===== src/rtl/buttons_pkg.sv =====
// buttons_pkg: shared debouncer state type and released-level helper
package buttons_pkg;

    typedef enum logic [1:0] {
        ST_RELEASED,
        ST_PEND_PRESS,
        ST_PRESSED,
        ST_PEND_RELEASE
    } debounce_state_t;

    // Raw pin level of an idle button: high for active-low wiring, low otherwise
    function automatic logic btn_released_raw(input bit active_low);
        return active_low;
    endfunction

endpackage


===== src/rtl/debounce_channel.sv =====
// debounce_channel: one button synchroniser plus stability filter (filter built only with BUTTONS_DEBOUNCE_EN)
module debounce_channel
    import buttons_pkg::*;
#(
    parameter int STABLE_CYCLES = 500000,
    parameter bit ACTIVE_LOW    = 1'b1
) (
    input  logic clk,
    input  logic rst,
    input  logic raw,
    output logic btn,
    output logic busy
);

    localparam logic REL = btn_released_raw(ACTIVE_LOW);

    logic s1, s2, lvl;

    // Two-flop synchroniser, preset to the idle pin level so reset never looks like a press
    always_ff @(posedge clk) begin
        if (!rst) begin
            s1 <= REL;
            s2 <= REL;
        end else begin
            s1 <= raw;
            s2 <= s1;
        end
    end

    assign lvl = ACTIVE_LOW ? ~s2 : s2;

`ifdef BUTTONS_DEBOUNCE_EN

    localparam int CW = $clog2(STABLE_CYCLES);
    localparam logic [CW-1:0] LAST = CW'(STABLE_CYCLES - 1);

    debounce_state_t state, state_nx;
    logic [CW-1:0]   cnt, cnt_nx;

    // State and stability counter registers
    always_ff @(posedge clk) begin
        if (!rst) begin
            state <= ST_RELEASED;
            cnt   <= '0;
        end else begin
            state <= state_nx;
            cnt   <= cnt_nx;
        end
    end

    // A new level is accepted only after it has been seen STABLE_CYCLES times in a row
    always_comb begin
        state_nx = state;
        cnt_nx   = cnt;
        case (state)
            ST_RELEASED: begin
                if (lvl) begin
                    state_nx = ST_PEND_PRESS;
                    cnt_nx   = CW'(1);
                end
            end
            ST_PEND_PRESS: begin
                if (!lvl) begin
                    state_nx = ST_RELEASED;
                    cnt_nx   = '0;
                end else if (cnt == LAST) begin
                    state_nx = ST_PRESSED;
                    cnt_nx   = '0;
                end else begin
                    cnt_nx = cnt + CW'(1);
                end
            end
            ST_PRESSED: begin
                if (!lvl) begin
                    state_nx = ST_PEND_RELEASE;
                    cnt_nx   = CW'(1);
                end
            end
            ST_PEND_RELEASE: begin
                if (lvl) begin
                    state_nx = ST_PRESSED;
                    cnt_nx   = '0;
                end else if (cnt == LAST) begin
                    state_nx = ST_RELEASED;
                    cnt_nx   = '0;
                end else begin
                    cnt_nx = cnt + CW'(1);
                end
            end
            default: begin
                state_nx = ST_RELEASED;
                cnt_nx   = '0;
            end
        endcase
    end

    assign btn  = (state == ST_PRESSED) || (state == ST_PEND_RELEASE);
    assign busy = (state == ST_PEND_PRESS) || (state == ST_PEND_RELEASE);

`else

    // Unfiltered build: output simply registers the synchronised level
    always_ff @(posedge clk) begin
        if (!rst) btn <= 1'b0;
        else      btn <= lvl;
    end

    assign busy = 1'b0;

`endif

endmodule


===== src/rtl/buttons_debouncer.sv =====
// buttons_debouncer: CHANNELS independent debounced buttons (filtering enabled by BUTTONS_DEBOUNCE_EN)
module buttons_debouncer #(
    parameter int CHANNELS      = 4,
    parameter int STABLE_CYCLES = 500000,
    parameter bit ACTIVE_LOW    = 1'b1
) (
    input  logic                clk,
    input  logic                rst,
    input  logic [CHANNELS-1:0] raw_btn,
    output logic [CHANNELS-1:0] btn,
    output logic [CHANNELS-1:0] btn_busy
);

    for (genvar i = 0; i < CHANNELS; i++) begin : g_ch
        debounce_channel #(
            .STABLE_CYCLES(STABLE_CYCLES),
            .ACTIVE_LOW   (ACTIVE_LOW)
        ) u_ch (
            .clk (clk),
            .rst (rst),
            .raw (raw_btn[i]),
            .btn (btn[i]),
            .busy(btn_busy[i])
        );
    end

endmodule


===== config.mk =====
export PLATFORM = asap7
export DESIGN_NAME = buttons_debouncer
export DESIGN_NICKNAME = d
export VERILOG_FILES = /design/src/rtl/buttons_pkg.sv /design/src/rtl/debounce_channel.sv /design/src/rtl/buttons_debouncer.sv
export SDC_FILE = /design/constraint.sdc
export NUM_CORES = 1
export LEC_CHECK = 0
export BUFFER_PORTS_ARGS = -buffer_cell BUFx2_ASAP7_75t_R
export CAP_MARGIN = 30
export CORE_AREA = 1 1 5.1 5.3
export CORNER = BC
export DETAILED_ROUTE_END_ITERATION = 7
export DIE_AREA = 0 0 6.1 6.3
export PLACE_DENSITY_LB_ADDON = 0.08
export SLEW_MARGIN = 5
export SYNTH_ARGS = -nofsm -noshare
export SYNTH_HDL_FRONTEND = slang
export SYNTH_HIERARCHICAL = 1
export SYNTH_MINIMUM_KEEP_SIZE = 0
export SYNTH_SLANG_ARGS = --single-unit

===== constraint.sdc =====
# times in ps, capacitances in fF
create_clock -name clk -period 80 [get_ports clk]
set_input_delay 12 -clock clk [delete_from_list [all_inputs] [get_ports clk]]
set_output_delay 12 -clock clk [all_outputs]
set_load 0.5 [all_outputs]

; Word-level counts from Yosys, hierarchy flattened
; Index checks and enable logic that the tools add are counted.
[classes]
n_addsub = 0
n_mul = 0
div_mod_pow = 0
order_cmp = 0
n_eq_ne = 0
shift = 0
n_mux = 0
bitwise_logic = 4
n_reduce_logical = 0
[op_table]
columns = op, count
row1 = 1-bit inverter, 4
[word_totals]
ff_bits = 12
latch_bits = 0
ram_bits = 0
romBits = 0
in_bits = 6
output_inout_bits = 8
word_cells = 16
n_memories = 0

; Longest topological paths before layout
; Gate-level depths: netlist of run 1.
[logic_depth]
word_depth = 1
mapped_depth = 2
mapped_depth_nobuf = 2

; Modules after synthesis
; Netlist of run 1, hierarchy kept.
[modules_own_cells]
columns = module, n_inst, cells_each, area_per_inst_um2, seq_area_each_um2
row1 = debounce_channel, 4, 10, 1.400, 0.875

; Least setup slack after synthesis of run 1
; No wires, ideal clock.
[synth_path]
path_type = reg2reg
start = reg g_ch[0].u_ch.s2
end = reg g_ch[0].u_ch.btn
setup_ps = 14.9
t_arrival_ps = 48.7
required_time_ps = 65.1
path_slack_ps = 16.4
path_stages_with_launch = 2
path_buffers = 0
period_less_slack_ps = 63.6
cell_sequence = DFFHQNx1 -> AND2x4
[synth_between]
elab_chain_len = 1
[synth_lines]
columns = item, line
row1 = from (decl), debounce_channel.sv:17  ; logic s1, s2, lvl;
row2 = from (signal assigned), debounce_channel.sv:23  ; s2 <= REL;
row3 = from (signal assigned), debounce_channel.sv:26  ; s2 <= s1;
row4 = 1-bit inverter, debounce_channel.sv:30  ; assign lvl = ACTIVE_LOW ? ~s2 : s2;
row5 = to (signal assigned), debounce_channel.sv:105  ; else btn <= lvl;
row6 = to (decl), debounce_channel.sv:11  ; output logic btn,
; No other way between the ends.
; A chain may end at the register's enable or synchronous reset.

; Worst setup path in the final report of run 1
[layout_path]
start = reg g_ch[3].u_ch.btn
end = out btn[3]
[layout_rtl]
columns = item, line
row1 = from (decl), debounce_channel.sv:11
row2 = from (signal assigned), debounce_channel.sv:105
row3 = to (decl), buttons_debouncer.sv:10  ; output logic [CHANNELS-1:0] btn,
; No word-level cell between the ends.

==> reports/metrics.csv, run 1 <==
stage,metric,value,unit
placed_design,dpl.cell_count,75,
yosys,synth.distinct_cells,6,
setup_path,path_class,reg -> out,
cts,h-tree-depth,1,
sta,rsz0062_at_grt,true,
sta,drv_slew,0,
yosys,synth_top_area_cell,DFFHQNx1,
power_and_ir_drop,pwr_density_cell,51990,nW/um^2
global_route,grt_pass1_wl,104,um
setup_path,critical-path-slowest-cell,DFFHQNx1,
yosys,synth_xor_xnor_area_share,0,
global_route,grt_util_all_layers,0.02426,
sta,period_share,1.206,
die,coreArea,16.40,um^2
power_and_ir_drop,leakage,4.024,nW
setup_path,crit_fanout,1,
routing,wl_per_cell,0.7317,um
sta,worst_slack,-16.45,ps
power_and_ir_drop,p_int,0.3001,mW
placed_design,gp_congestion,0.4609,
hold_path,min_path_type,in -> reg,
cts,clk_latency,29,ps
yosys,synth-seq-area-share,0.6250,
run_status,violations,negative setup slack,
cts,clockBufferDepth,2,
sta,post-route-min-period,96.45,ps
cts,cts.root.buffer_cell,BUFx2,
placed_design,hpwl,46.20,um
setup_path,worstPathArrival,84,ps
sta,finalHoldViolations,0,
sta,skew,0.2210,ps
setup_path,r2r_setup_slack,21,ps
yosys,syn_inst,40,
power_and_ir_drop,peakVddDrop,8.537,mV
setup_path,startpoint_type,register,
setup_path,cpPeakStageDelay,37,ps
cells_and_area,antenna_cells,0,
cells_and_area,nNetsFinal,60,
die,start_util,0.3414,
setup_path,worst_ep_required_time,68,ps
routing,drc_errors,0,
run_status,status,"finished, violations left",
routing,vias,264,
yosys,synthArstFlopShare,0,
sta,slew_headroom,0.8529,
yosys,yosys.area_share.simple,0.2292,
cells_and_area,instances_no_fill,82,
die,io_pins,14,
cts,cts_sinks,12,
yosys,synth_fp_nets,46,
power_and_ir_drop,clkPwrFrac,0.308,
yosys,post-synth-top-count-cell,DFFHQNx1,
sta,finalSetupViolations,4,
placed_design,port_buffers,9,
cts,cts_setup_buffers,0,
power_and_ir_drop,p_sw_frac,0.2208,
global_route,grt_max_degree,13,
setup_path,crit_chain,"INVx1, BUFx3",
routing,first_iter_violations,1,
global_route,grt.overflow.total,0,
yosys,synth_flop_cell,DFFHQNx1,
yosys,synth-seq-cells,12,
setup_path,crit_path_end_kind,primary output,
sta,fmax,10.37,GHz
global_route,grt_pass1_vias,287,
yosys,ys_warn_count,36,
cells_and_area,drive_gt1_frac,0.3846,
yosys,synth_compound_area_frac,0,
power_and_ir_drop,switching_power,0.08501,mW
routing,viasPerCell,3.220,
cts,cts_tree,done,
die,rows,15,
power_and_ir_drop,p_comb_frac,0.077,
routing,drt_pass1_iterations,2,
die,die_x,6.100,um
cells_and_area,fin_util,0.4516,
yosys,synth_comb_area_leader,simple AND/OR/NAND/NOR gates,
yosys,synthAdderAreaFrac,0,
yosys,synth_top_area_frac,0.6250,
die,fp.dieH,6.300,um
power_and_ir_drop,seqPwrFrac,0.614,
die,fp.dieArea,38.43,um^2
cells_and_area,area_delta_synth_final,32.29,%
cts,clk_pin_slew_worst_paths,15,ps
routing,wl,60,um
sta,tightest_slew,47.07,ps
yosys,synth_area,5.599,um^2
yosys,synth.top_cells.by_area,"DFFHQNx1, NAND2x1, AND2x4",
routing,detail-route-antenna-nets,0,
yosys,synth_common_cells,"DFFHQNx1, INVx1, NAND2x1",
flow_run,drv_cap,0,
cts,numCtsBuffers,3,
yosys,syn_area_per_cell,0.1400,um^2
[metrics by stage]
stage	setup slack [ps]	power, mW	area (um^2)	TNS [ps]	hold slack (ps)
after detailed placement	5.348	0.2687	6.838	0	23.79
after CTS	-17.23	0.3879	7.407	-67.46	2.123
after global placement	6.041	0.2681	6.838	0	23.49
after floorplan	16.36	0.2594	5.599	0	6.838
after global routing	-20.05	0.3959	7.407	-77.52	1.621
final	-16.45	0.3851	7.407	-64.31	2.371
[repair_timing]
action | CTS | global route
pin swaps | 0 | 0
setup endpoints to repair | 4 | 4
resized for setup | 4 | 0
hold buffers | 4 | 0
endpoints found under the hold margin | 4 | 0
[worst paths after layout]
kind,cells after the start,start,end
max,2,g_ch[3].u_ch/btn$_SDFF_PN0_,btn[3]
min,2,rst,g_ch[3].u_ch/s2$_SDFF_PN1_
max reg2reg,1,g_ch[0].u_ch/s2$_SDFF_PN1_,g_ch[0].u_ch/btn$_SDFF_PN0_
min reg2reg,1,g_ch[2].u_ch/s1$_SDFF_PN1_,g_ch[2].u_ch/s2$_SDFF_PN1_
[kinds of logic (layout without fill, tap and decap cells)]
logic type	Yosys count	in the layout
buffers and inverters	12	24
flip-flops	12	12
other	4	4
AND/OR/NAND/NOR	12	12
[metal layers]
layer	track usage	wire length [um]	part of all wire	vias up
M5	0.02720	5	0.083	0
M4	0.03096	14	0.23	7
M1	-	-	-	124
M6	0	0	0	0
M7	0	0	0	-
M3	0.03255	21	0.35	17
M2	0.03502	18	0.30	116
[placed cells by master, fill, tap and decap left out]
| master | count |
|---|---|
| TIELOx1 | 4 |
| AND2x4 | 4 |
| DFFHQNx1 | 12 |
| BUFx3 | 4 |
| BUFx2 | 12 |
| NAND2x1 | 8 |
| INVx1 | 8 |
[area by class of cell]
class | instances | area (um^2)
clock buffer | 3 | 0.2187
fill | 88 | 8.996
inverter | 8 | 0.3499
multi-input combinational | 12 | 1.283
sequential | 12 | 3.499
tap | 30 | 0.8748
tie | 4 | 0.1750
timing repair buffer | 13 | 1.006
[worst max-delay path: cells and delay by family (launching register included)]
family	cells	cell delay, ps
buf+inv	2	18
flops	1	37
[registers in the layout, indices dropped and copies added, names as in the netlist]
register       flops
g_ch.u_ch/btn      4
g_ch.u_ch/s1       4
g_ch.u_ch/s2       4
[power by group through the flow]
stage	logic [mW]	clock network, mW	registers [mW]
6_report	0.0297	0.119	0.237
5_1_grt	0.0315	0.128	0.237
4_1_cts	0.0297	0.122	0.237
3_5_place_dp	0.0247	0	0.244
3_3_place_gp	0.0241	0	0.244
2_1_floorplan	0.0156	0	0.244
Note: power is estimated with default switching activity, not from simulation.
==> inputs of run 2 (changes only) <==
--- a/config.mk
+++ b/config.mk
@@ -5,12 +5,12 @@
 export SDC_FILE = /design/constraint.sdc
 export NUM_CORES = 1
 export LEC_CHECK = 0
-export BUFFER_PORTS_ARGS = -buffer_cell BUFx2_ASAP7_75t_R
 export CAP_MARGIN = 30
 export CORE_AREA = 1 1 5.1 5.3
 export CORNER = BC
 export DETAILED_ROUTE_END_ITERATION = 7
 export DIE_AREA = 0 0 6.1 6.3
+export DONT_BUFFER_PORTS = 1
 export PLACE_DENSITY_LB_ADDON = 0.08
 export SLEW_MARGIN = 5
 export SYNTH_ARGS = -nofsm -noshare
==> reports/metrics.csv, run 2 (synthesis results as in run 1) <==
stage,metric,value,unit,change
hold_path,min_path_type,in -> reg,,
placed_design,dpl-instance-area,6.182,um^2,-9.6%
cells_and_area,area_delta_synth_final,26.04,%,
cts,h-tree-depth,1,,unchanged
routing,wl_per_cell,0.7179,um,-1.9%
placed_design,port_buffers,0,,-9
setup_path,startpoint_type,register,,
cts,numCtsBuffers,3,,unchanged
global_route,grt_util_all_layers,0.02369,,-0.0005731
global_route,grt_max_degree,13,,unchanged
cts,cts_tree,done,,
sta,fmax,11.89,GHz,+15%
cells_and_area,final_cell_mix,"BUFx2, DFFHQNx1, INVx1, NAND2x1",,
setup_path,reg2reg_from,g_ch[0].u_ch/s2$_SDFF_PN1_,,
global_route,grt.overflow.total,0,,unchanged
hold_path,whs_endpoint,g_ch[2].u_ch/s1$_SDFF_PN1_,,
routing,first_iter_violations,0,,-1
cells_and_area,nNetsFinal,56,,-6.7%
sta,skew,0.2250,ps,+0.004007 ps
routing,dr_wl_m3,17,um,-19%
setup_path,r2r_setup_slack,21,ps,about the same
placed_design,hpwl,39.90,um,-14%
cells_and_area,drive_gt1_frac,0.3333,,-0.05128
hold_path,hold_depth,4,,+2
global_route,grt_pass1_wl,102,um,-1.9%
cells_and_area,fin_util,0.4302,,-0.02133
die,die_x,6.100,um,unchanged
sta,fin_hold_ws,1.756,ps,-0.6153 ps
setup_path,reg2reg_to,g_ch[0].u_ch/btn$_SDFF_PN0_,,
die,fp.dieH,6.300,um,unchanged
die,coreArea,16.40,um^2,unchanged
cells_and_area,antenna_cells,0,,unchanged
cts,cts_sinks,12,,unchanged
setup_path,crit_path_end_kind,primary output,,
sta,rsz0062_at_grt,true,,
routing,drt_pass1_iterations,1,,-1
setup_path,cpPeakStageDelay,37,ps,about the same
die,io_pins,14,,unchanged
routing,viasPerCell,3.244,,+0.75%
routing,wl,56,um,-6.7%
power_and_ir_drop,leakage,3.656,nW,-9.2%
cts,cts_setup_buffers,0,,unchanged
die,rows,15,,unchanged
setup_path,crit_fanout,1,,unchanged
placed_design,dp_slack,15.49,ps,+10.14 ps
setup_path,cp_num_buf_inv,1,,-1
sta,period_share,1.051,,-0.1541
routing,drc_errors,0,,unchanged
routing,route.m4.wl,13,um,-7.1%
setup_path,cpLargestDelayFamily,flip-flops,,
sta,tightest_slew,48.12,ps,+1.056 ps
die,fp.dieArea,38.43,um^2,unchanged
sta,drv_slew,0,,unchanged
sta,finalSetupViolations,4,,unchanged
sta,finalHoldViolations,0,,unchanged
setup_path,worst_ep_required_time,68,ps,about the same
cts,clk_pin_slew_worst_paths,15,ps,about the same
hold_path,min_from,raw_btn[2],,
setup_path,path_class,reg -> out,,
routing,detail-route-antenna-nets,0,,unchanged
run_status,violations,negative setup slack,,
sta,post-route-min-period,84.11,ps,-12.33 ps
routing,m2_length,20,um,+11%
die,start_util,0.3414,,unchanged
setup_path,crit_chain,INVx1,,
power_and_ir_drop,pwr_density_cell,54190,nW/um^2,+4.2%
setup_path,critical-path-slowest-cell,DFFHQNx1,,
run_status,status,"finished, violations left",,
cts,cts.root.buffer_cell,BUFx2,,
cts,clk_latency,29,ps,about the same
cts,clockBufferDepth,2,,unchanged
cells_and_area,reg_top3,"g_ch.u_ch/btn x4, g_ch.u_ch/s1 x4, g_ch.u_ch/s2 x4",,
placed_design,gp_congestion,0.4656,,+1.0%
cells_and_area,design_area,7.057,um^2,-4.7%
global_route,grt_pass1_vias,266,,-7.3%
flow_run,drv_cap,0,,unchanged
sta,slew_headroom,0.8496,,-0.003300
routing,vias,253,,-4.2%
sta,worst_slack,-4.114,ps,+12.33 ps
setup_path,r2r_cells,1,,unchanged
setup_path,worstPathArrival,72,ps,-12 ps
power_and_ir_drop,fin_total_pwr,0.3824,mW,-0.70%
power_and_ir_drop,peakVddDrop,7.244,mV,-15%
run 2: cell types whose count changed in the layout (fill, tap and decap cells not counted), sizes merged:
cell / before / now
BUF: 16 / 12
run 2: report_power, final:
part           internal [mW]  leakage [nW]  switching [mW]
clock                 0.0507         0.130          0.0685
combinational         0.0139          1.79          0.0128
sequential             0.233          1.74         0.00345
run 2: cell type report:
type                       instances  area, um^2
timing repair buffer               9      0.6561
clock buffer                       3      0.2187
inverter                           8      0.3499
sequential                        12       3.499
fill                              82       9.346
tap                               30      0.8748
tie                                4      0.1750
multi-input combinational         12       1.283
run 2: worst max-delay path by stage:
stage | startpoint | endpoint | slack (ps) | cells after the start
floorplan | g_ch[0].u_ch/s2$_SDFF_PN1_ | g_ch[0].u_ch/btn$_SDFF_PN0_ | 16 | 1
global placement | g_ch[2].u_ch/s2$_SDFF_PN1_ | g_ch[2].u_ch/btn$_SDFF_PN0_ | 16 | 1
finish | g_ch[2].u_ch/btn$_SDFF_PN0_ | btn[2] | -4 | 1
CTS | g_ch[0].u_ch/btn$_SDFF_PN0_ | btn[0] | -5 | 1
global route | g_ch[1].u_ch/btn$_SDFF_PN0_ | btn[1] | -8 | 1
detailed placement | g_ch[0].u_ch/s2$_SDFF_PN1_ | g_ch[0].u_ch/btn$_SDFF_PN0_ | 15 | 1
run 2: metrics by stage:
stage          TNS, ps  instances
3_3_place_gp         0         66
5_1_grt         -30.80         78
6_report        -16.02         78
2_1_floorplan        0         40
4_1_cts         -20.15         78
3_5_place_dp         0         66
run 2: timing repair:
item,in CTS,in global routing
hold endpoints to repair,12,0
setup endpoints to repair,4,4
resized for setup,0,0
pin swaps,0,0
hold buffers,9,0
run 2: metal layers:
metal,part of all wire,track usage
M3,0.30,0.03255
M5,0.071,0.02503
M4,0.23,0.02867
M2,0.36,0.03608
M6,0,0
M7,0,0
==> inputs of run 3 (changes only) <==
--- a/config.mk
+++ b/config.mk
@@ -11,7 +11,6 @@
 export DETAILED_ROUTE_END_ITERATION = 7
 export DIE_AREA = 0 0 6.1 6.3
 export DONT_BUFFER_PORTS = 1
-export PLACE_DENSITY_LB_ADDON = 0.08
 export SLEW_MARGIN = 5
 export SYNTH_ARGS = -nofsm -noshare
 export SYNTH_HDL_FRONTEND = slang
==> reports/metrics.csv, run 3 (synthesis results as in run 1) <==
stage,metric,value,unit,change
placed_design,dpl-instance-area,6.182,um^2,unchanged
die,fp.dieArea,38.43,um^2,unchanged
cells_and_area,area_delta_synth_final,26.04,%,unchanged
placed_design,port_buffers,0,,unchanged
die,rows,15,,unchanged
setup_path,crit_chain,INVx1,,
die,coreArea,16.40,um^2,unchanged
die,start_util,0.3414,,unchanged
cells_and_area,design_area,7.057,um^2,unchanged
power_and_ir_drop,peakVddDrop,8.702,mV,+20%
sta,fmax,11.98,GHz,+0.73%
sta,fin_hold_ws,2.579,ps,+0.8236 ps
cts,cts.root.buffer_cell,BUFx2,,
sta,worst_slack,-3.503,ps,+0.6117 ps
setup_path,crit_fanout,1,,unchanged
cts,cts_sinks,12,,unchanged
sta,skew,1.540,ps,+1.315 ps
cts,clockBufferDepth,2,,unchanged
power_and_ir_drop,leakage,3.656,nW,unchanged
cells_and_area,nNetsFinal,56,,unchanged
cts,clk_pin_slew_worst_paths,15,ps,about the same
cells_and_area,final_cell_mix,"BUFx2, DFFHQNx1, INVx1, NAND2x1",,
cts,cts_resized,0,,unchanged
global_route,grt_util_all_layers,0.02389,,+0.0001972
global_route,grt.overflow.total,0,,unchanged
cts,numCtsBuffers,3,,unchanged
sta,drv_slew,0,,unchanged
placed_design,dp_slack,15.88,ps,+0.3919 ps
sta,tightest_slew,48.87,ps,+0.7484 ps
sta,finalHoldViolations,0,,unchanged
routing,drc_errors,0,,unchanged
routing,first_iter_violations,0,,unchanged
routing,wl,58,um,+3.6%
setup_path,cpPeakStageDelay,36,ps,about the same
cells_and_area,drive_gt1_frac,0.3333,,unchanged
cts,h-tree-depth,1,,unchanged
hold_path,min_path_type,in -> reg,,
power_and_ir_drop,fin_total_pwr,0.3809,mW,-0.38%
setup_path,path_class,reg -> out,,
setup_path,cp_num_buf_inv,1,,unchanged
routing,drt_pass1_iterations,1,,unchanged
sta,slew_headroom,0.8473,,-0.002339
routing,wl_per_cell,0.7436,um,+3.6%
global_route,grt_pass1_vias,279,,+4.9%
die,fp.dieH,6.300,um,unchanged
sta,rsz0062_at_grt,true,,
die,io_pins,14,,unchanged
cts,cts_tree,done,,
setup_path,crit_path_end_kind,primary output,,
global_route,grt_max_degree,13,,unchanged
setup_path,worstPathArrival,72,ps,about the same
setup_path,worst_ep_required_time,68,ps,about the same
sta,finalSetupViolations,4,,unchanged
die,die_x,6.100,um,unchanged
placed_design,gp_congestion,0.4647,,-0.19%
sta,post-route-min-period,83.50,ps,-0.6117 ps
cells_and_area,reg_top3,"g_ch.u_ch/btn x4, g_ch.u_ch/s1 x4, g_ch.u_ch/s2 x4",,
sta,setup_total_negative_slack,-13.31,ps,+2.712 ps
cts,clk_latency,29,ps,about the same
routing,detail-route-antenna-nets,0,,unchanged
run_status,violations,negative setup slack,,
power_and_ir_drop,pwr_density_cell,53980,nW/um^2,-0.38%
cts,cts_setup_buffers,0,,unchanged
setup_path,startpoint_type,register,,
global_route,grt_pass1_wl,102,um,unchanged
routing,vias,262,,+3.6%
sta,period_share,1.044,,-0.007646
routing,viasPerCell,3.359,,+3.6%
setup_path,critical-path-slowest-cell,DFFHQNx1,,
cells_and_area,antenna_cells,0,,unchanged
setup_path,cpLargestDelayFamily,flip-flops,,
run_status,status,"finished, violations left",,
flow_run,drv_cap,0,,unchanged
## run 3: path summary, 6_finish.rpt
check	end	slack [ps]	cells past startpoint	from
worst max-delay path	btn[1]	-4	1	g_ch[1].u_ch/btn$_SDFF_PN0_
worst min-delay path	g_ch[1].u_ch/s1$_SDFF_PN1_	3	4	raw_btn[1]
worst max register to register	g_ch[3].u_ch/btn$_SDFF_PN0_	20	1	g_ch[3].u_ch/s2$_SDFF_PN1_
worst min register to register	g_ch[2].u_ch/s2$_SDFF_PN1_	30	1	g_ch[2].u_ch/s1$_SDFF_PN1_
## run 3: what timing repair did
| item | CTS | global route |
|---|---|---|
| pin swaps | 0 | 0 |
| hold buffers | 9 | 0 |
| hold endpoints to repair | 12 | 0 |
| setup endpoints to repair | 4 | 4 |
## run 3: per-stage QoR
stage / cells / util
after CTS: 78 / 0.4302
after floorplan: 40 / -
after detailed placement: 66 / 0.3769
after global placement: 66 / 0.3769
final: 78 / 0.4302
after global routing: 78 / 0.4302
## run 3: layout make-up
cell class / instances / area [um^2]
multi-input cells: 12 / 1.283
clock buffers: 3 / 0.2187
fillers: 99 / 9.346
flip-flops and latches: 12 / 3.499
tie cells: 4 / 0.1750
well taps: 30 / 0.8748
inverters: 8 / 0.3499
repair buffers: 9 / 0.6561
## run 3: power by group
| group | internal (mW) | switching, mW | total [mW] |
|---|---|---|---|
| combinational | 0.0139 | 0.0129 | 0.0269 |
| sequential | 0.233 | 0.00345 | 0.237 |
| clock | 0.0507 | 0.0668 | 0.117 |
| total | 0.298 | 0.0832 | 0.381 |
## run 3: per-layer routing
| metal | GRT usage | share of wire | wire length (um) |
|---|---|---|---|
| M7 | 0 | 0 | 0 |
| M6 | 0 | 0 | 0 |
| M5 | 0.01959 | 0.069 | 4 |
| M4 | 0.03670 | 0.24 | 14 |
| M3 | 0.03662 | 0.38 | 22 |
| M2 | 0.02993 | 0.28 | 16 |
